## config.mk

```make
export PLATFORM = asap7
export DESIGN_NAME = clk_div_gen_multi_flat
export DESIGN_NICKNAME = d
export VERILOG_FILES = /design/src/rtl/clk_div_gen_multi_if.sv /design/src/rtl/clk_div_gen_multi.sv /design/src/flat_wrapper.sv
export SDC_FILE = /design/constraint.sdc
export NUM_CORES = 1
export LEC_CHECK = 0
export BUFFER_PORTS_ARGS = -buffer_cell BUFx2_ASAP7_75t_R
export CORE_MARGIN = 2
export CORE_UTILIZATION = 62
export CORNER = TC
export CTS_BUF_LIST = BUFx16f_ASAP7_75t_R
export DETAILED_ROUTE_END_ITERATION = 8
export PLACE_DENSITY = 0.83
export SLEW_MARGIN = 20
export SYNTH_ARGS = -nofsm -noshare
export SYNTH_HDL_FRONTEND = slang
export SYNTH_SLANG_ARGS = --single-unit
```

## constraint.sdc

```tcl
# times in ps, capacitances in fF
create_clock -name board_clk_i -period 550 [get_ports board_clk_i]
set_input_delay 110 -clock board_clk_i [delete_from_list [all_inputs] [get_ports board_clk_i]]
set_output_delay 110 -clock board_clk_i [all_outputs]
set_load 2 [all_outputs]
```

## src/rtl/clk_div_gen_multi_if.sv

```systemverilog
// Bus bundle for clk_div_gen_multi.
// Defines the ratio request, handshake, divided clocks, strobes and lock status.
//   div_i      : requested ratios; channel k uses bits [k*CNT_W +: CNT_W]
//   div_load_i : single-cycle load request
//   div_busy_o : ratio update in progress
//   clk_o      : divided clocks, one per channel
//   clk_en_o   : one-cycle strobe per divided period
//   locked_o   : all channels stable at their current ratios
//   clk_gate_i : per-channel output gate (only when CLKDIV_GATE_EN is defined)
// The master modport is the requester/consumer; the slave modport is the divider.
interface clk_div_gen_multi_if #(
  parameter int unsigned NUM_CLK = 2,
  parameter int unsigned CNT_W   = 8
);
  logic [NUM_CLK*CNT_W-1:0] div_i;
  logic                     div_load_i;
  logic                     div_busy_o;
  logic [NUM_CLK-1:0]       clk_o;
  logic [NUM_CLK-1:0]       clk_en_o;
  logic                     locked_o;
`ifdef CLKDIV_GATE_EN
  logic [NUM_CLK-1:0]       clk_gate_i;

  modport master (
    output div_i, div_load_i, clk_gate_i,
    input  div_busy_o, clk_o, clk_en_o, locked_o
  );
  modport slave (
    input  div_i, div_load_i, clk_gate_i,
    output div_busy_o, clk_o, clk_en_o, locked_o
  );
`else
  modport master (
    output div_i, div_load_i,
    input  div_busy_o, clk_o, clk_en_o, locked_o
  );
  modport slave (
    input  div_i, div_load_i,
    output div_busy_o, clk_o, clk_en_o, locked_o
  );
`endif
endinterface

```

## src/rtl/clk_div_gen_multi.sv

```systemverilog
// Multi-channel clock divider and lock generator.
// Produces NUM_CLK divided clocks and per-period enable strobes from board_clk_i.
// Each channel's ratio can be reprogrammed at runtime. A new ratio is adopted
// only at that channel's own wrap edge, so the output never shows a runt pulse.
// Ports:
//   board_clk_i : reference clock (all flops on its rising edge)
//   RESETn_i    : asynchronous active-low reset
//   bus         : clk_div_gen_multi_if slave (ratio load handshake, clk_o,
//                 clk_en_o, locked_o)
// Optional macro CLKDIV_GATE_EN adds bus.clk_gate_i. Each gate is sampled at
// that channel's wrap edge, so gating only ever removes whole periods.
module clk_div_gen_multi #(
  parameter int unsigned NUM_CLK     = 2,
  parameter int unsigned CNT_W       = 8,
  parameter int unsigned DIV_RESET   = 10,
  parameter int unsigned LOCK_CYCLES = 16
) (
  input  logic               board_clk_i,
  input  logic               RESETn_i,
  clk_div_gen_multi_if.slave bus
);

  localparam int unsigned      LCK_W       = (LOCK_CYCLES > 1) ? $clog2(LOCK_CYCLES) : 1;
  localparam logic [CNT_W-1:0] DIV_RST_EFF = (DIV_RESET < 2) ? CNT_W'(2) : CNT_W'(DIV_RESET);
  localparam logic [LCK_W-1:0] LOCK_LAST   = LCK_W'(LOCK_CYCLES - 1);

  typedef enum logic [1:0] {
    ST_LOCKING = 2'd0,
    ST_LOCKED  = 2'd1,
    ST_PENDING = 2'd2
  } state_t;

  // Ratios below 2 cannot form a high and a low phase, so they run as 2.
  function automatic logic [CNT_W-1:0] clamp_ratio(input logic [CNT_W-1:0] v);
    return (v < CNT_W'(2)) ? CNT_W'(2) : v;
  endfunction

  state_t             r_state;
  state_t             w_state_nxt;
  logic [LCK_W-1:0]   r_lock_cnt;
  logic [LCK_W-1:0]   w_lock_nxt;
  logic               r_busy;
  logic               r_locked;
  logic               w_busy_nxt;
  logic               w_locked_nxt;
  logic               w_accept;
  logic               w_all_adopted;

  logic [CNT_W-1:0]   r_cnt  [NUM_CLK];
  logic [CNT_W-1:0]   r_n    [NUM_CLK];
  logic [CNT_W-1:0]   r_pend [NUM_CLK];
  logic [NUM_CLK-1:0] r_adopted;
  logic [NUM_CLK-1:0] r_clk;
  logic [NUM_CLK-1:0] r_en;

  logic [CNT_W-1:0]   w_nxt   [NUM_CLK];
  logic [CNT_W-1:0]   w_n_new [NUM_CLK];
  logic [NUM_CLK-1:0] w_wrap;
  logic [NUM_CLK-1:0] w_adopt;
  logic [NUM_CLK-1:0] w_gate;
  logic [NUM_CLK-1:0] w_clk_d;
  logic [NUM_CLK-1:0] w_en_d;

`ifdef CLKDIV_GATE_EN
  logic [NUM_CLK-1:0] r_gate;
`endif

  // Loads are accepted only when no update is in flight.
  assign w_accept      = bus.div_load_i & ~r_busy;
  assign w_all_adopted = &r_adopted;

  assign bus.div_busy_o = r_busy;
  assign bus.locked_o   = r_locked;
  assign bus.clk_o      = r_clk;
  assign bus.clk_en_o   = r_en;

  // Per-channel counter next value, adoption decision and output next values.
  always_comb begin
    for (int k = 0; k < NUM_CLK; k++) begin
      w_wrap[k]  = (r_cnt[k] == (r_n[k] - CNT_W'(1)));
      w_nxt[k]   = w_wrap[k] ? '0 : (r_cnt[k] + CNT_W'(1));
      w_adopt[k] = w_wrap[k] && (r_state == ST_PENDING) && !r_adopted[k];
      // The adopting edge starts the first full period at the new ratio.
      w_n_new[k] = w_adopt[k] ? r_pend[k] : r_n[k];
`ifdef CLKDIV_GATE_EN
      // Gate value is captured only at the wrap edge so periods stay whole.
      w_gate[k]  = w_wrap[k] ? bus.clk_gate_i[k] : r_gate[k];
`else
      w_gate[k]  = 1'b1;
`endif
      w_clk_d[k] = w_gate[k] & (w_nxt[k] < (w_n_new[k] >> 1));
      w_en_d[k]  = w_gate[k] & (w_nxt[k] == (w_n_new[k] - CNT_W'(1)));
    end
  end

  // Lock/update FSM next-state and registered-output next values.
  always_comb begin
    w_state_nxt  = r_state;
    w_lock_nxt   = r_lock_cnt;
    w_busy_nxt   = 1'b0;
    w_locked_nxt = 1'b0;
    case (r_state)
      ST_LOCKING: begin
        if (w_accept) begin
          w_state_nxt = ST_PENDING;
          w_lock_nxt  = '0;
        end else if (r_lock_cnt == LOCK_LAST) begin
          w_state_nxt = ST_LOCKED;
        end else begin
          w_lock_nxt  = r_lock_cnt + LCK_W'(1);
        end
      end
      ST_LOCKED: begin
        if (w_accept) begin
          w_state_nxt = ST_PENDING;
          w_lock_nxt  = '0;
        end
      end
      ST_PENDING: begin
        w_lock_nxt = '0;
        if (w_all_adopted) begin
          w_state_nxt = ST_LOCKING;
        end
      end
      default: begin
        w_state_nxt = ST_LOCKING;
        w_lock_nxt  = '0;
      end
    endcase
    w_busy_nxt   = (w_state_nxt == ST_PENDING);
    w_locked_nxt = (w_state_nxt == ST_LOCKED);
  end

  // FSM state, lock counter and status outputs.
  always_ff @(posedge board_clk_i or negedge RESETn_i) begin
    if (!RESETn_i) begin
      r_state    <= ST_LOCKING;
      r_lock_cnt <= '0;
      r_busy     <= 1'b0;
      r_locked   <= 1'b0;
    end else begin
      r_state    <= w_state_nxt;
      r_lock_cnt <= w_lock_nxt;
      r_busy     <= w_busy_nxt;
      r_locked   <= w_locked_nxt;
    end
  end

  // Channel counters, active/pending ratios and divided outputs.
  always_ff @(posedge board_clk_i or negedge RESETn_i) begin
    if (!RESETn_i) begin
      for (int k = 0; k < NUM_CLK; k++) begin
        r_cnt[k]  <= '0;
        r_n[k]    <= DIV_RST_EFF;
        r_pend[k] <= DIV_RST_EFF;
      end
      r_adopted <= '0;
      r_clk     <= '0;
      r_en      <= '0;
    end else begin
      for (int k = 0; k < NUM_CLK; k++) begin
        r_cnt[k] <= w_nxt[k];
        r_n[k]   <= w_n_new[k];
        if (w_adopt[k]) begin
          r_adopted[k] <= 1'b1;
        end
        if (w_accept) begin
          r_pend[k] <= clamp_ratio(bus.div_i[k*CNT_W +: CNT_W]);
        end
      end
      // A fresh load re-arms adoption on every channel.
      if (w_accept) begin
        r_adopted <= '0;
      end
      r_clk <= w_clk_d;
      r_en  <= w_en_d;
    end
  end

`ifdef CLKDIV_GATE_EN
  // Gate registers: enabled out of reset, updated only on wrap edges.
  always_ff @(posedge board_clk_i or negedge RESETn_i) begin
    if (!RESETn_i) begin
      r_gate <= '1;
    end else begin
      r_gate <= w_gate;
    end
  end
`endif

endmodule

```

## src/flat_wrapper.sv

```systemverilog
// flat-port wrapper written by rule: the top's interface ports become plain ports
module clk_div_gen_multi_flat 
#(
  parameter int unsigned NUM_CLK     = 2,
  parameter int unsigned CNT_W       = 8,
  parameter int unsigned DIV_RESET   = 10,
  parameter int unsigned LOCK_CYCLES = 16
)
  (board_clk_i, RESETn_i, bus_div_i, bus_div_load_i, bus_div_busy_o, bus_clk_o, bus_clk_en_o, bus_locked_o);
  clk_div_gen_multi_if #(.NUM_CLK(NUM_CLK), .CNT_W(CNT_W)) bus_i ();
  input  logic board_clk_i;
  input  logic RESETn_i;
  input wire logic [$bits(bus_i.div_i)-1:0] bus_div_i;
  input wire logic [$bits(bus_i.div_load_i)-1:0] bus_div_load_i;
  output wire logic [$bits(bus_i.div_busy_o)-1:0] bus_div_busy_o;
  output wire logic [$bits(bus_i.clk_o)-1:0] bus_clk_o;
  output wire logic [$bits(bus_i.clk_en_o)-1:0] bus_clk_en_o;
  output wire logic [$bits(bus_i.locked_o)-1:0] bus_locked_o;
  assign bus_i.div_i = bus_div_i;
  assign bus_i.div_load_i = bus_div_load_i;
  assign bus_div_busy_o = bus_i.div_busy_o;
  assign bus_clk_o = bus_i.clk_o;
  assign bus_clk_en_o = bus_i.clk_en_o;
  assign bus_locked_o = bus_i.locked_o;
  clk_div_gen_multi #(.NUM_CLK(NUM_CLK), .CNT_W(CNT_W), .DIV_RESET(DIV_RESET), .LOCK_CYCLES(LOCK_CYCLES)) u_core (.board_clk_i(board_clk_i), .RESETn_i(RESETn_i), .bus(bus_i));
endmodule
```

# Word-level counts from Yosys, hierarchy flattened
# Cells that the tools add are included.
[word_totals] ff_bits=62 out_inout_bits=6 wordCells=67 inputBits=19
[classes] n_mux=18 n_reduce_logical=11 add_sub_neg=7 order_cmp=4 n_eq_ne=11 bitwise_logic=2
[ops] cell="8-bit 2-to-1 mux" count=6
[ops] cell="8-bit equality test" count=4
[ops] cell="8-bit by 1-bit subtractor with 8-bit output (second input constant)" count=4
[ops] cell="8-bit by 1-bit adder with 8-bit output (second input constant)" count=2
[ops] cell="8-bit by 2-bit less-than comparator with 1-bit output (second input constant)" count=2
[ops] cell="8-bit by 7-bit less-than comparator with 1-bit output" count=2
[ops] cell="4-bit 2-to-1 mux" count=3
[ops] cell="2-bit 2-to-1 mux" count=5
[ops] cell="4-bit one-hot mux with 2 select lines" count=1
[ops] cell="2-bit one-hot mux with 3 select lines" count=1
[ops] cell="4-bit by 1-bit adder with 4-bit output (second input constant)" count=1
[ops] cell="2-bit by 1-bit equality test with 1-bit output (second input constant)" count=2
[ops] cell="2-bit equality test (second input constant)" count=2
[ops] cell="4-bit equality test (second input constant)" count=1
[ops] cell="1-bit logical AND" count=4
[ops] cell="2-bit AND reduction" count=2
[ops] cell="2-bit nonzero test" count=2
[ops] cell="3-bit by 2-bit != test with 1-bit output (second input constant)" count=1
[ops] cell="1-bit logical NOT" count=2
[ops] cell="2-bit logical NOT" count=1
[ops] cell="1-bit 2-to-1 mux" count=2
[ops] cell="2-bit by 1-bit != test with 1-bit output (second input constant)" count=1
[ops] cell="1-bit bitwise AND" count=1
[ops] cell="1-bit NOT" count=1

# Longest topological paths before layout
# Gate-level depths: netlist (run 1).
[logic_depth] depth_word=7 ltp_mapped=14 mapped_depth_nobuf=11

# Worst setup path after synthesis (run 1)
# OpenSTA, ideal clock, no wires.
[synth_path] path_type="reg2reg" start="register u_core.r_n[3] in the netlist's numbering" end="register u_core.r_en[1], in the netlist u_core.bus.clk_en_o[1]" path_stages_with_launch=13 synth_period_minus_slack_ps=455.6 setup_time_ps=19.7 arrival_time_ps=435.9 slack_ps=94.4 n_path_buf=2 t_required_ps=530.3 path_cell_list="DFFASRHQNx1 -> AND4x2 -> XNOR2x2 -> OA211x2 -> OA211x2 -> BUFx6f -> BUFx6f -> NAND3x1 -> AO22x2 -> NOR2x1 -> XNOR2x2 -> AND4x1 -> AND3x2"
[synth_via] elab_chain_cells=7 elab_cells_between_ends=8 classes_between="add/sub: 2; eq/ne: 2; mux: 2; reduce/logical: 2"
[synth_lines] item="from (decl)" line_no="clk_div_gen_multi.sv:50" text="logic [CNT_W-1:0] r_n [NUM_CLK];"
[synth_lines] item="from (signal, indexed assignment)" line_no="clk_div_gen_multi.sv:163" text="r_n[k] <= w_n_new[k];"
[synth_lines] item="8-bit by 1-bit subtractor with 8-bit output" line_no="clk_div_gen_multi.sv:80" text="w_wrap[k] = (r_cnt[k] == (r_n[k] - CNT_W'(1)));"
[synth_lines] item="8-bit equality test" line_no="clk_div_gen_multi.sv:80"
[synth_lines] item="1-bit logical AND (2 in series)" line_no="clk_div_gen_multi.sv:82" text="w_adopt[k] = w_wrap[k] && (r_state == ST_PENDING) && !r_adopted[k];"
[synth_lines] item="8-bit 2-to-1 mux" line_no="clk_div_gen_multi.sv:84" text="w_n_new[k] = w_adopt[k] ? r_pend[k] : r_n[k];"
[synth_lines] item="8-bit by 1-bit subtractor with 8-bit output" line_no="clk_div_gen_multi.sv:92" text="w_en_d[k] = w_gate[k] & (w_nxt[k] == (w_n_new[k] - CNT_W'(1)));"
[synth_lines] item="8-bit equality test *" line_no="clk_div_gen_multi.sv:92"
[synth_lines] item="named net u_core.w_en_d[1]" line_no="clk_div_gen_multi.sv:62" text="logic [NUM_CLK-1:0] w_en_d;"
[synth_lines] item="to (signal assigned)" line_no="clk_div_gen_multi.sv:176" text="r_en <= w_en_d;"
[synth_lines] item="to (decl)" line_no="clk_div_gen_multi.sv:54" text="logic [NUM_CLK-1:0] r_en;"
# The timed path passes the listed nets; every way through them passes the cells marked *.
# A chain may end at the register's enable or synchronous reset.

# Final worst setup path (run 1)
# Same ends and word-level chain as after synthesis.

==> impl_table.tex, run 1 <==
\begin{tabular}{lr}
\hline
Metric & Value \\
\hline
\multicolumn{2}{l}{\textbf{Outcome}} \\
Outcome & completed \\
\multicolumn{2}{l}{\textbf{Yosys}} \\
Unique masters post-synth & 47 \\
Mapped Area & 60.9 um2 \\
Flops \& latches, synth & 60 \\
Proportion of synthesized chip area in sequential cells & 37.3\% \\
Share of flip-flops with an asynchronous set or reset & 100\% \\
Post-Syn Area per Cell & 0.140 um2 \\
Flip-flop cell with the highest count after synthesis & DFFASRHQNx1\_ASAP7\_75t\_R \\
Post-synthesis cell count & 434 \\
Yosys synthesis warning count & 1 \\
\multicolumn{2}{l}{\textbf{Die}} \\
IO Pins & 25 \\
Number of rows in the core area & 36 \\
Vertical die dimension & 13.9 um \\
Total die area & 194 um2 \\
Initial standard-cell utilization of the core & 63.8\% \\
Core Footprint & 95.5 um2 \\
Die boundary width & 13.9 um \\
\multicolumn{2}{l}{\textbf{Power}} \\
Static Leak & 60.7 nW \\
Worst vdd ir & 3.32 mV \\
Share of total power consumed by net switching & 29.3\% \\
Internal power & 0.000258 W \\
Pwr dens & 5260 nW/um2 \\
Combinational share of power & 15.3\% \\
Portion of total power attributed to the clock network & 48.4\% \\
Power dissipated by switching net loads & 0.000107 W \\
Register share of total power & 36.3\% \\
\multicolumn{2}{l}{\textbf{Drt}} \\
Wire per inst & 1.91 um \\
WL final & 1130 um \\
Final routed DRC violation total & 0 \\
Drt pass-1 iters & 4 \\
Final ANT Viol Nets & 0 \\
Number of vias after detailed routing & 4188 \\
Iteration-0 DRC count of the detailed router & 142 \\
Vias/cell & 7.06 \\
\multicolumn{2}{l}{\textbf{Timing}} \\
Final-report hold violation count & 0 \\
Relative slew margins & 33.4\% \\
Minimum period implied by the final worst setup slack & 511 ps \\
Pin slew with the least headroom to its limit & 213 ps \\
Fmax & 1960 MHz \\
Period Utilization, post-route & 92.8\% \\
Largest clock skew in the final design & 4.21 ps \\
Worst hold slack & 60.8 ps \\
TNS Setup & 0 ps \\
RSZ-0062 raised after global routing & false \\
Final setup violation count & 0 \\
Fin. max-slew vios & 0 \\
\multicolumn{2}{l}{\textbf{GRT}} \\
Maximum number of pins on one net before global-route repair & 44 \\
M2 track demand over resource in global routing & 17.0\% \\
M3 layer usage reported by global route & 13.6\% \\
First-pass GRT wire length & 1810 um \\
Number of global-route vias before repair & 3728 \\
Busiest layer in global routing & M2 \\
Global Route M4 Usage & 2.21\% \\
Global-route usage over all layers & 7.05\% \\
Global-route congestion overflow total & 0 \\
\multicolumn{2}{l}{\textbf{Clock tree}} \\
Hold-fix buffers, CTS & 0 \\
Setup bufs post-CTS & 0 \\
\# resized after CTS & 0 \\
Source-to-sink clock delay at the later pin of the worst-skew pair & 47 ps \\
Sink count of the clock tree & 60 \\
CTS tree & built \\
Number of H-tree levels & 3 \\
Root Buffer Master & BUFx16f\_ASAP7\_75t\_R \\
Number of buffers inserted during clock tree synthesis & 9 \\
Clock transition at the register clock pins on the worst setup and hold paths after CTS & 10 ps \\
Worst-case clock buffer depth & 2 \\
\multicolumn{2}{l}{\textbf{Layout}} \\
Final Non-Filler Cells & 593 \\
Register area & 22.7 um2 \\
Multi-input gate area in the final layout & 34.1 um2 \\
Antenna diodes & 0 \\
Number of inserted filler cells in the final layout & 489 \\
Final \#Nets & 535 \\
Final Util & 72.6\% \\
Area added between synthesis and finish & 13.8\% \\
Share of layout cells above drive strength 1 & 28.4\% \\
\multicolumn{2}{l}{\textbf{Placement}} \\
Cell count after placement & 577 \\
Total of buffers placed on input and output ports & 24 \\
DP HPWL & 868 um \\
RD Place Congestion & 0.614 \\
\multicolumn{2}{l}{\textbf{Job}} \\
Max-capacitance violation count & 0 \\
\multicolumn{2}{l}{\textbf{Setup path}} \\
WP data required & 576 ps \\
Critical-path maximum fanout & 22 \\
Arrival @ worst endpoint & 537 ps \\
WS Path Type & flop to flop \\
Startpoint class of the critical path & flop \\
Kind of end point of the critical path & flop \\
\multicolumn{2}{l}{\textbf{Min path}} \\
Hold Crit Class & flop to flop \\
\hline
\end{tabular}
[critical path: stages, from the launching register on]
cell,delay [ps]
DFFASRHQNx1_ASAP7_75t_R,80
AND4x2_ASAP7_75t_R,56
XNOR2x2_ASAP7_75t_R,39
OA211x2_ASAP7_75t_R,34
OA211x2_ASAP7_75t_R,52
BUFx3_ASAP7_75t_R,50
AO21x1_ASAP7_75t_R,40
AO22x2_ASAP7_75t_R,37
NOR2x1_ASAP7_75t_R,14
XNOR2x2_ASAP7_75t_R,25
AND4x1_ASAP7_75t_R,30
AND3x2_ASAP7_75t_R,28
[worst paths after layout]
check                                     from                endpoint  slack, ps  depth (start not counted)
max                              u_core.r_n[3]  u_core.bus.clk_en_o[1]         39                         11
min                        u_core.r_adopted[0]     u_core.r_adopted[0]         61                          1
max reg2reg                      u_core.r_n[3]  u_core.bus.clk_en_o[1]         39                         11
min reg2reg                u_core.r_adopted[0]     u_core.r_adopted[0]         61                          1
max in group asynchronous             RESETn_i         u_core.r_cnt[5]        332                          2
min in group asynchronous             RESETn_i        u_core.r_cnt[13]         94                          1
[flip-flops by register name (all words and copies together), names as in the netlist]
register,cells
u_core.r_n,16
u_core.bus.clk_en_o,2
u_core.r_adopted,2
u_core.r_pend,16
u_core.bus.div_busy_o,1
u_core.bus.clk_o,2
u_core.r_cnt,16
u_core.r_state,1
u_core.r_lock_cnt,4
[logic make-up (layout without fill, tap and decap cells)]
group,Yosys count,count (layout),synth area share [%]
AO/OA/AOI/OAI,96,96,18.3
adder cells (fa/ha/maj),3,3,0.646
buffers and inverters,70,98,6.68
other,1,60,0.0718
flip-flops,60,60,37.3
XOR/XNOR,40,40,10.6
AND/OR/NAND/NOR,164,164,26.4
[metrics by stage]
stage | total power, W | instance area [um2] | setup WS, ps
detailed placement | 0.000189 | 66.0 | 51.3
finish | 0.000365 | 69.4 | 39.3
floorplan | 0.000178 | 63.5 | 94.4
global placement | 0.000188 | 66.0 | 60.7
global route | 0.000374 | 69.4 | 33.1
CTS | 0.000365 | 69.4 | 44.8
[routing by layer]
| layer | vias up | part of all wire (%) | wire length (um) |
|---|---|---|---|
| M1 | 1584 | - | - |
| M2 | 2302 | 39 | 438 |
| M3 | 281 | 48 | 546 |
| M4 | 21 | 11 | 129 |
| M5 | 0 | 1.5 | 17 |
| M6 | 0 | 0 | 0 |
| M7 | - | 0 | 0 |
[power by group through the flow]
| stage | Combinational [W] | Clock (W) | Sequential (W) |
|---|---|---|---|
| after floorplan | 0.0000480 | 0 | 0.000130 |
| after global routing | 0.0000590 | 0.000181 | 0.000134 |
| after global placement | 0.0000546 | 0 | 0.000134 |
| after CTS | 0.0000558 | 0.000177 | 0.000133 |
| final | 0.0000558 | 0.000177 | 0.000133 |
| after detailed placement | 0.0000554 | 0 | 0.000134 |
[area by class of cell]
class / instances / area share, %
Sequential cell: 60 / 32.8
Tap cell: 72 / 3.03
Timing Repair Buffer: 28 / 3.03
Tie cell: 60 / 3.78
Clock inverter: 7 / 0.610
Clock buffer: 9 / 4.16
Multi-Input combinational cell: 303 / 49.1
Inverter: 54 / 3.47
[synthesized netlist by cell type (2+ instances only)]
master,n,area share (%)
BUFx6f_ASAP7_75t_R,6,1.4
OA21x2_ASAP7_75t_R,13,2.2
INVx1_ASAP7_75t_R,52,3.7
NOR2x1_ASAP7_75t_R,32,4.6
NAND2x1_ASAP7_75t_R,25,3.6
AND3x1_ASAP7_75t_R,22,3.2
OR4x1_ASAP7_75t_R,11,1.8
MAJx2_ASAP7_75t_R,3,0.65
OA211x2_ASAP7_75t_R,8,1.5
BUFx2_ASAP7_75t_R,6,0.72
XOR2x2_ASAP7_75t_R,14,3.7
DFFASRHQNx1_ASAP7_75t_R,60,37
AOI22x1_ASAP7_75t_R,3,0.72
AND5x1_ASAP7_75t_R,5,0.96
AO221x1_ASAP7_75t_R,4,0.96
AND4x2_ASAP7_75t_R,3,0.57
BUFx3_ASAP7_75t_R,4,0.57
AO22x1_ASAP7_75t_R,5,1.1
AND2x2_ASAP7_75t_R,15,2.2
OR2x2_ASAP7_75t_R,12,1.7
OAI21x1_ASAP7_75t_R,6,1.1
OA222x2_ASAP7_75t_R,2,0.57
NAND3x1_ASAP7_75t_R,4,1.1
NOR3x1_ASAP7_75t_R,8,2.1
AOI211x1_ASAP7_75t_R,5,1.4
AND4x1_ASAP7_75t_R,5,0.84
OR3x1_ASAP7_75t_R,15,2.2
XNOR2x2_ASAP7_75t_R,24,6.3
AO21x1_ASAP7_75t_R,28,4.0
AOI21x1_ASAP7_75t_R,17,3.3
[layout by cell type, fill, tap and decap left out, types with 8 or more instances in the layout]
master	synthesis	layout
BUFx16f_ASAP7_75t_R	0	9
DFFASRHQNx1_ASAP7_75t_R	60	60
OA21x2_ASAP7_75t_R	13	13
AO21x1_ASAP7_75t_R	28	28
TIEHIx1_ASAP7_75t_R	1	60
OR2x2_ASAP7_75t_R	12	12
BUFx2_ASAP7_75t_R	6	24
NAND2x1_ASAP7_75t_R	25	25
INVx1_ASAP7_75t_R	52	54
XOR2x2_ASAP7_75t_R	14	14
OA211x2_ASAP7_75t_R	8	8
AND3x1_ASAP7_75t_R	22	22
OR4x1_ASAP7_75t_R	11	11
NOR3x1_ASAP7_75t_R	8	8
OR3x1_ASAP7_75t_R	15	15
AND2x2_ASAP7_75t_R	15	15
NOR2x1_ASAP7_75t_R	32	32
AOI21x1_ASAP7_75t_R	17	17
XNOR2x2_ASAP7_75t_R	24	24
Note: power is estimated with default switching activity, not from simulation.
==> run 2: changes to the inputs <==
Settings changed: SETUP_SLACK_MARGIN set to 40.0.
Clock period 550 ps to 556 ps, I/O delays scaled along.
==> impl_table.tex, run 2 (same netlist as run 1, synthesis figures left out) <==
\begin{tabular}{lr}
\hline
Metric & Value \\
\hline
\multicolumn{2}{l}{\textbf{Layout}} \\
Area added between synthesis and finish & 14.3\% \\
Leading cell types in the layout, fill and taps excluded & 60 x DFFASRHQNx1\_ASAP7\_75t\_R, 60 x TIEHIx1\_ASAP7\_75t\_R, 52 x INVx1\_ASAP7\_75t\_R, 32 x NOR2x1\_ASAP7\_75t\_R, 28 x AO21x1\_ASAP7\_75t\_R \\
Share of layout cells above drive strength 1 & 28.8\% (+0.38 points) \\
Antenna diodes & 0 (unchanged) \\
Largest registers ranked by flip-flop count & u\_core.r\_cnt x16, u\_core.r\_n x16, u\_core.r\_pend x16 \\
Final \#Nets & 535 (unchanged) \\
\multicolumn{2}{l}{\textbf{Clock tree}} \\
Worst-case clock buffer depth & 2 (unchanged) \\
\# resized after CTS & 0 (unchanged) \\
Source-to-sink clock delay at the later pin of the worst-skew pair & 47 ps (about the same) \\
Hold-fix buffers, CTS & 0 (unchanged) \\
Number of H-tree levels & 3 (unchanged) \\
Sink count of the clock tree & 60 (unchanged) \\
CTS tree & built \\
Number of buffers inserted during clock tree synthesis & 9 (unchanged) \\
Clock transition at the register clock pins on the worst setup and hold paths after CTS & 11 ps (about the same) \\
Setup bufs post-CTS & 0 (unchanged) \\
Root Buffer Master & BUFx16f\_ASAP7\_75t\_R \\
\multicolumn{2}{l}{\textbf{Timing}} \\
Largest clock skew in the final design & 3.78 ps (-0.430 ps) \\
Fmax & 1980 MHz (+1.1\%) \\
RSZ-0062 raised after global routing & false \\
Period Utilization, post-route & 90.8\% (-2.0 points) \\
Final setup violation count & 0 (unchanged) \\
Final-report hold violation count & 0 (unchanged) \\
TNS Setup & 0 ps (unchanged) \\
Relative slew margins & 56.5\% (+23 points) \\
Final WS setup & 51.0 ps (+11.7 ps) \\
Fin. max-slew vios & 0 (unchanged) \\
Pin slew with the least headroom to its limit & 139 ps (-73.9 ps) \\
Minimum period implied by the final worst setup slack & 505 ps (-5.69 ps) \\
\multicolumn{2}{l}{\textbf{GRT}} \\
Global-route usage over all layers & 7.06\% (+0.0099 points) \\
Global-route congestion overflow total & 0 (unchanged) \\
Number of global-route vias before repair & 3871 (+3.8\%) \\
Maximum number of pins on one net before global-route repair & 41 (-6.8\%) \\
First-pass GRT wire length & 1830 um (+1.2\%) \\
\multicolumn{2}{l}{\textbf{Min path}} \\
Hold Crit Class & flop to flop \\
\multicolumn{2}{l}{\textbf{Power}} \\
Static Leak & 61.1 nW (+0.76\%) \\
Pwr dens & 5320 nW/um2 (+1.1\%) \\
Worst vdd ir & 2.67 mV (-20\%) \\
\multicolumn{2}{l}{\textbf{Die}} \\
Total die area & 194 um2 (unchanged) \\
Vertical die dimension & 13.9 um (unchanged) \\
Core Footprint & 95.5 um2 (unchanged) \\
Number of rows in the core area & 36 (unchanged) \\
Die boundary width & 13.9 um (unchanged) \\
Initial standard-cell utilization of the core & 63.8\% (unchanged) \\
IO Pins & 25 (unchanged) \\
\multicolumn{2}{l}{\textbf{Placement}} \\
RD Place Congestion & 0.601 (-2.2\%) \\
Total of buffers placed on input and output ports & 24 (unchanged) \\
Place WS & 60.1 ps (+8.80 ps) \\
DP HPWL & 860 um (-1.0\%) \\
\multicolumn{2}{l}{\textbf{Setup path}} \\
Critical-path maximum fanout & 24 (+9.1\%) \\
Slowest library cell on the worst path & DFFASRHQNx1\_ASAP7\_75t\_R \\
Kind of end point of the critical path & flop \\
WS Path Type & flop to flop \\
Startpoint class of the critical path & flop \\
WP data required & 582 ps (+6 ps) \\
Minimum setup slack among reg-to-reg paths & 51 ps (+12 ps) \\
Arrival @ worst endpoint & 531 ps (-5 ps) \\
Largest delay share family, worst path & compound AO/OA/AOI/OAI gates \\
Slowest Stage Delay on Critical Path & 82 ps (+2 ps) \\
Crit-path cells & AND4x2, XNOR2x2, OA211x2, OA211x2, BUFx3, AO21x1, AO22x2, NOR2x1, XNOR2x2, AND4x1, AND3x2 \\
Buffers and inverters on the worst path & 1 (unchanged) \\
\multicolumn{2}{l}{\textbf{Drt}} \\
Wire length on M3 & 544 um (-0.37\%) \\
M4 layer wire length in the routed design & 127 um (-1.6\%) \\
Final routed DRC violation total & 0 (unchanged) \\
Vias/cell & 7.03 (-0.53\%) \\
Wire length the detailed router placed on M2 & 429 um (-2.1\%) \\
Drt pass-1 iters & 4 (unchanged) \\
WL final & 1120 um (-1.4\%) \\
Iteration-0 DRC count of the detailed router & 140 (-1.4\%) \\
Number of vias after detailed routing & 4166 (-0.53\%) \\
Wire per inst & 1.88 um (-1.4\%) \\
Final ANT Viol Nets & 0 (unchanged) \\
Uppermost signal routing layer after detailed routing & M5 \\
\multicolumn{2}{l}{\textbf{Job}} \\
Max-capacitance violation count & 0 (unchanged) \\
\multicolumn{2}{l}{\textbf{Outcome}} \\
Outcome & completed \\
\hline
\end{tabular}
## run 2: final timing paths
| check | startpoint | endpoint | cells after the start |
|---|---|---|---|
| min in group asynchronous | RESETn_i | u_core.bus.clk_en_o[0] | 1 |
| worst min-delay path | u_core.r_lock_cnt[3] | u_core.r_lock_cnt[3] | 1 |
| worst min register to register | u_core.r_lock_cnt[3] | u_core.r_lock_cnt[3] | 1 |
| max in group asynchronous | RESETn_i | u_core.r_pend[1] | 2 |
| worst max register to register | u_core.r_n[1] | u_core.bus.clk_en_o[1] | 11 |
| worst max-delay path | u_core.r_n[1] | u_core.bus.clk_en_o[1] | 11 |
## run 2: metal layers
layer | global-route usage (%) | vias to the layer above
M6 | 0 | 0
M5 | 1.54 | 0
M4 | 2.46 | 15
M3 | 13.8 | 276
M2 | 16.7 | 2291
M1 | - | 1584
M7 | 0 | -
## run 2: worst reg2reg max path: cells and delay by family, from the launching register on
family / cells / stage delay, ps
compound gates: 4 / 164
simple gates: 4 / 126
flops: 1 / 82
xor+xnor: 2 / 63
buf+inv: 1 / 50
## run 2: where the power goes
group | total [W] | switching (W) | leakage [nW] | internal, W
sequential | 0.000131 | 0.0000151 | 9.44 | 0.000116
combinational | 0.0000557 | 0.0000303 | 46.3 | 0.0000254
clock | 0.000184 | 0.0000667 | 5.35 | 0.000117
## run 2: per-stage QoR
step | utilization, % | hold slack (ps) | instance area [um2] | std cells | total power, W
2_1_floorplan | - | 58.0 | 63.5 | 493 | 0.000177
3_3_place_gp | 69.2 | 60.3 | 66.1 | 577 | 0.000186
3_5_place_dp | 69.2 | 61.7 | 66.1 | 577 | 0.000187
4_1_cts | 72.9 | 61.5 | 69.6 | 593 | 0.000371
5_1_grt | 72.9 | 64.3 | 69.6 | 593 | 0.000379
6_report | 72.9 | 61.5 | 69.6 | 593 | 0.000371
## run 2: area by class of cell
class,instances,area [um2]
clock buffers,9,2.89
clock inverters,7,0.627
fillers,465,25.9
inverters,54,2.41
multi-input cells,303,34.1
flip-flops and latches,60,22.7
well taps,72,2.10
tie cells,60,2.62
repair buffers,28,2.16
==> run 3: changes to the inputs <==
Settings changed: CORE_UTILIZATION 62 to 60, PLACE_DENSITY 0.83 to 0.8.
Clock period 556 ps to 540 ps, I/O delays scaled along.
==> impl_table.tex, run 3 (same netlist as run 1, synthesis figures left out) <==
\begin{tabular}{lr}
\hline
Metric & Value \\
\hline
\multicolumn{2}{l}{\textbf{Layout}} \\
Share of layout cells above drive strength 1 & 29.7\% (+0.89 points) \\
Largest registers ranked by flip-flop count & u\_core.r\_cnt x16, u\_core.r\_n x16, u\_core.r\_pend x16 \\
Leading cell types in the layout, fill and taps excluded & 60 x DFFASRHQNx1\_ASAP7\_75t\_R, 60 x TIEHIx1\_ASAP7\_75t\_R, 54 x INVx1\_ASAP7\_75t\_R, 32 x NOR2x1\_ASAP7\_75t\_R, 28 x AO21x1\_ASAP7\_75t\_R \\
Final Util & 72.2\% (-0.67 points) \\
Final \#Nets & 544 (+1.7\%) \\
Antenna diodes & 0 (unchanged) \\
Area added between synthesis and finish & 15.1\% \\
Number of inserted filler cells in the final layout & 490 (+5.4\%) \\
\multicolumn{2}{l}{\textbf{Setup path}} \\
WP data required & 567 ps (-15 ps) \\
Arrival @ worst endpoint & 517 ps (-14 ps) \\
Crit-path cells & AND4x2, AOI211x1, OR4x2, AND5x2, OR2x4, AO22x1, OR3x2, XOR2x1, AND3x1, OA211x2 \\
Startpoint class of the critical path & flop \\
Critical-path maximum fanout & 13 (-46\%) \\
Buffers and inverters on the worst path & 0 (-1) \\
R2r worst-path depth & 10 (-1) \\
Kind of end point of the critical path & flop \\
Largest delay share family, worst path & simple AND/OR/NAND/NOR gates \\
Slowest library cell on the worst path & DFFASRHQNx1\_ASAP7\_75t\_R \\
Slowest Stage Delay on Critical Path & 74 ps (-8 ps) \\
WS Path Type & flop to flop \\
Depth of the critical timing path with buffers and inverters included & 10 (-1) \\
\multicolumn{2}{l}{\textbf{Timing}} \\
Fmax & 2040 MHz (+3.1\%) \\
Relative slew margins & 37.4\% (-19 points) \\
TNS Setup & 0 ps (unchanged) \\
Final-report hold violation count & 0 (unchanged) \\
Period Utilization, post-route & 90.7\% (-0.13 points) \\
Minimum period implied by the final worst setup slack & 490 ps (-15.2 ps) \\
Largest clock skew in the final design & 4.17 ps (+0.390 ps) \\
Worst hold slack & 60.3 ps (-1.29 ps) \\
Final WS setup & 50.3 ps (-0.782 ps) \\
RSZ-0062 raised after global routing & true \\
Pin slew with the least headroom to its limit & 200 ps (+61.2 ps) \\
Fin. max-slew vios & 0 (unchanged) \\
Final setup violation count & 0 (unchanged) \\
\multicolumn{2}{l}{\textbf{Drt}} \\
Wire length on M3 & 539 um (-0.92\%) \\
Vias/cell & 7.01 (-0.15\%) \\
WL final & 1130 um (+1.2\%) \\
Final ANT Viol Nets & 0 (unchanged) \\
Iteration-0 DRC count of the detailed router & 108 (-23\%) \\
Number of vias after detailed routing & 4216 (+1.2\%) \\
Drt pass-1 iters & 4 (unchanged) \\
Final routed DRC violation total & 0 (unchanged) \\
Wire length the detailed router placed on M2 & 454 um (+5.8\%) \\
Wire per inst & 1.88 um (-0.18\%) \\
M4 layer wire length in the routed design & 122 um (-3.9\%) \\
\multicolumn{2}{l}{\textbf{Clock tree}} \\
Sink count of the clock tree & 60 (unchanged) \\
Number of H-tree levels & 3 (unchanged) \\
CTS tree & built \\
Worst-case clock buffer depth & 2 (unchanged) \\
Number of buffers inserted during clock tree synthesis & 9 (unchanged) \\
Clock transition at the register clock pins on the worst setup and hold paths after CTS & 10 ps (about the same) \\
Source-to-sink clock delay at the later pin of the worst-skew pair & 48 ps (about the same) \\
Root Buffer Master & BUFx16f\_ASAP7\_75t\_R \\
\multicolumn{2}{l}{\textbf{Placement}} \\
Total of buffers placed on input and output ports & 24 (unchanged) \\
Place WS & 48.0 ps (-12.0 ps) \\
DP HPWL & 866 um (+0.77\%) \\
RD Place Congestion & 0.583 (-3.0\%) \\
\multicolumn{2}{l}{\textbf{Die}} \\
Initial standard-cell utilization of the core & 62.7\% (-1.0 points) \\
Vertical die dimension & 14.1 um (+1.2\%) \\
Total die area & 198 um2 (+2.4\%) \\
Core Footprint & 97.1 um2 (+1.6\%) \\
IO Pins & 25 (unchanged) \\
Die boundary width & 14.1 um (+1.2\%) \\
Number of rows in the core area & 36 (unchanged) \\
\multicolumn{2}{l}{\textbf{Power}} \\
Static Leak & 62.5 nW (+2.3\%) \\
Pwr dens & 5240 nW/um2 (-1.6\%) \\
Worst vdd ir & 2.49 mV (-6.7\%) \\
Design Power & 0.000367 W (-0.92\%) \\
\multicolumn{2}{l}{\textbf{GRT}} \\
Number of global-route vias before repair & 3771 (-2.6\%) \\
Global-route congestion overflow total & 0 (unchanged) \\
First-pass GRT wire length & 1810 um (-1.5\%) \\
Maximum number of pins on one net before global-route repair & 39 (-4.9\%) \\
Global-route usage over all layers & 6.93\% (-0.13 points) \\
\multicolumn{2}{l}{\textbf{Job}} \\
Max-capacitance violation count & 0 (unchanged) \\
\multicolumn{2}{l}{\textbf{Min path}} \\
Hold Crit Class & flop to flop \\
Number of cells on the worst hold path & 1 (unchanged) \\
\multicolumn{2}{l}{\textbf{Outcome}} \\
Outcome & completed \\
\hline
\end{tabular}
==> run 3: worst paths after layout <==
path | slack (ps) | start | to
worst max-delay path | 50 | u_core.r_n[11] | u_core.bus.clk_en_o[0]
worst min-delay path | 60 | u_core.r_adopted[0] | u_core.r_adopted[0]
worst max register to register | 50 | u_core.r_n[11] | u_core.bus.clk_en_o[0]
worst min register to register | 60 | u_core.r_adopted[0] | u_core.r_adopted[0]
max in group asynchronous | 340 | RESETn_i | u_core.r_n[11]
min in group asynchronous | 85 | RESETn_i | u_core.bus.clk_en_o[0]
==> run 3: layer usage <==
layer	up-vias	track usage [%]	share of wire, %
M7	-	0	0
M6	0	0	0
M5	0	1.11	1.1
M4	17	2.34	11
M3	225	13.3	48
M2	2372	17.1	40
M1	1602	-	-
==> run 3: final cells by class <==
| type | instances | area (um2) | area share, % |
|---|---|---|---|
| multi-input cells | 303 | 34.1 | 48.6 |
| inverters | 54 | 2.41 | 3.43 |
| tie cells | 60 | 2.62 | 3.74 |
| well taps | 72 | 2.10 | 2.99 |
| clock inverters | 6 | 0.321 | 0.457 |
| clock buffers | 9 | 2.89 | 4.12 |
| flip-flops and latches | 60 | 22.7 | 32.4 |
| repair buffers | 37 | 2.95 | 4.20 |
==> run 3: timing repair <==
item | in CTS | in global routing
setup buffers | 0 | 6
endpoints found under the setup margin | 0 | 3
hold buffers | 0 | 0
resized for setup | 0 | 1
endpoints found under the hold margin | 0 | 0
==> run 3: power by group <==
group	switching, W	internal (W)
Clock	0.0000593	0.000116
Combinational	0.0000308	0.0000262
Sequential	0.0000152	0.000120
Total	0.000105	0.000262
==> run 3: per-stage QoR <==
stage          cell area, um2  cells
2_1_floorplan            63.5    493
3_3_place_gp             66.4    580
3_5_place_dp             66.4    580
4_1_cts                  69.6    595
5_1_grt                  70.1    601
6_report                 70.1    601
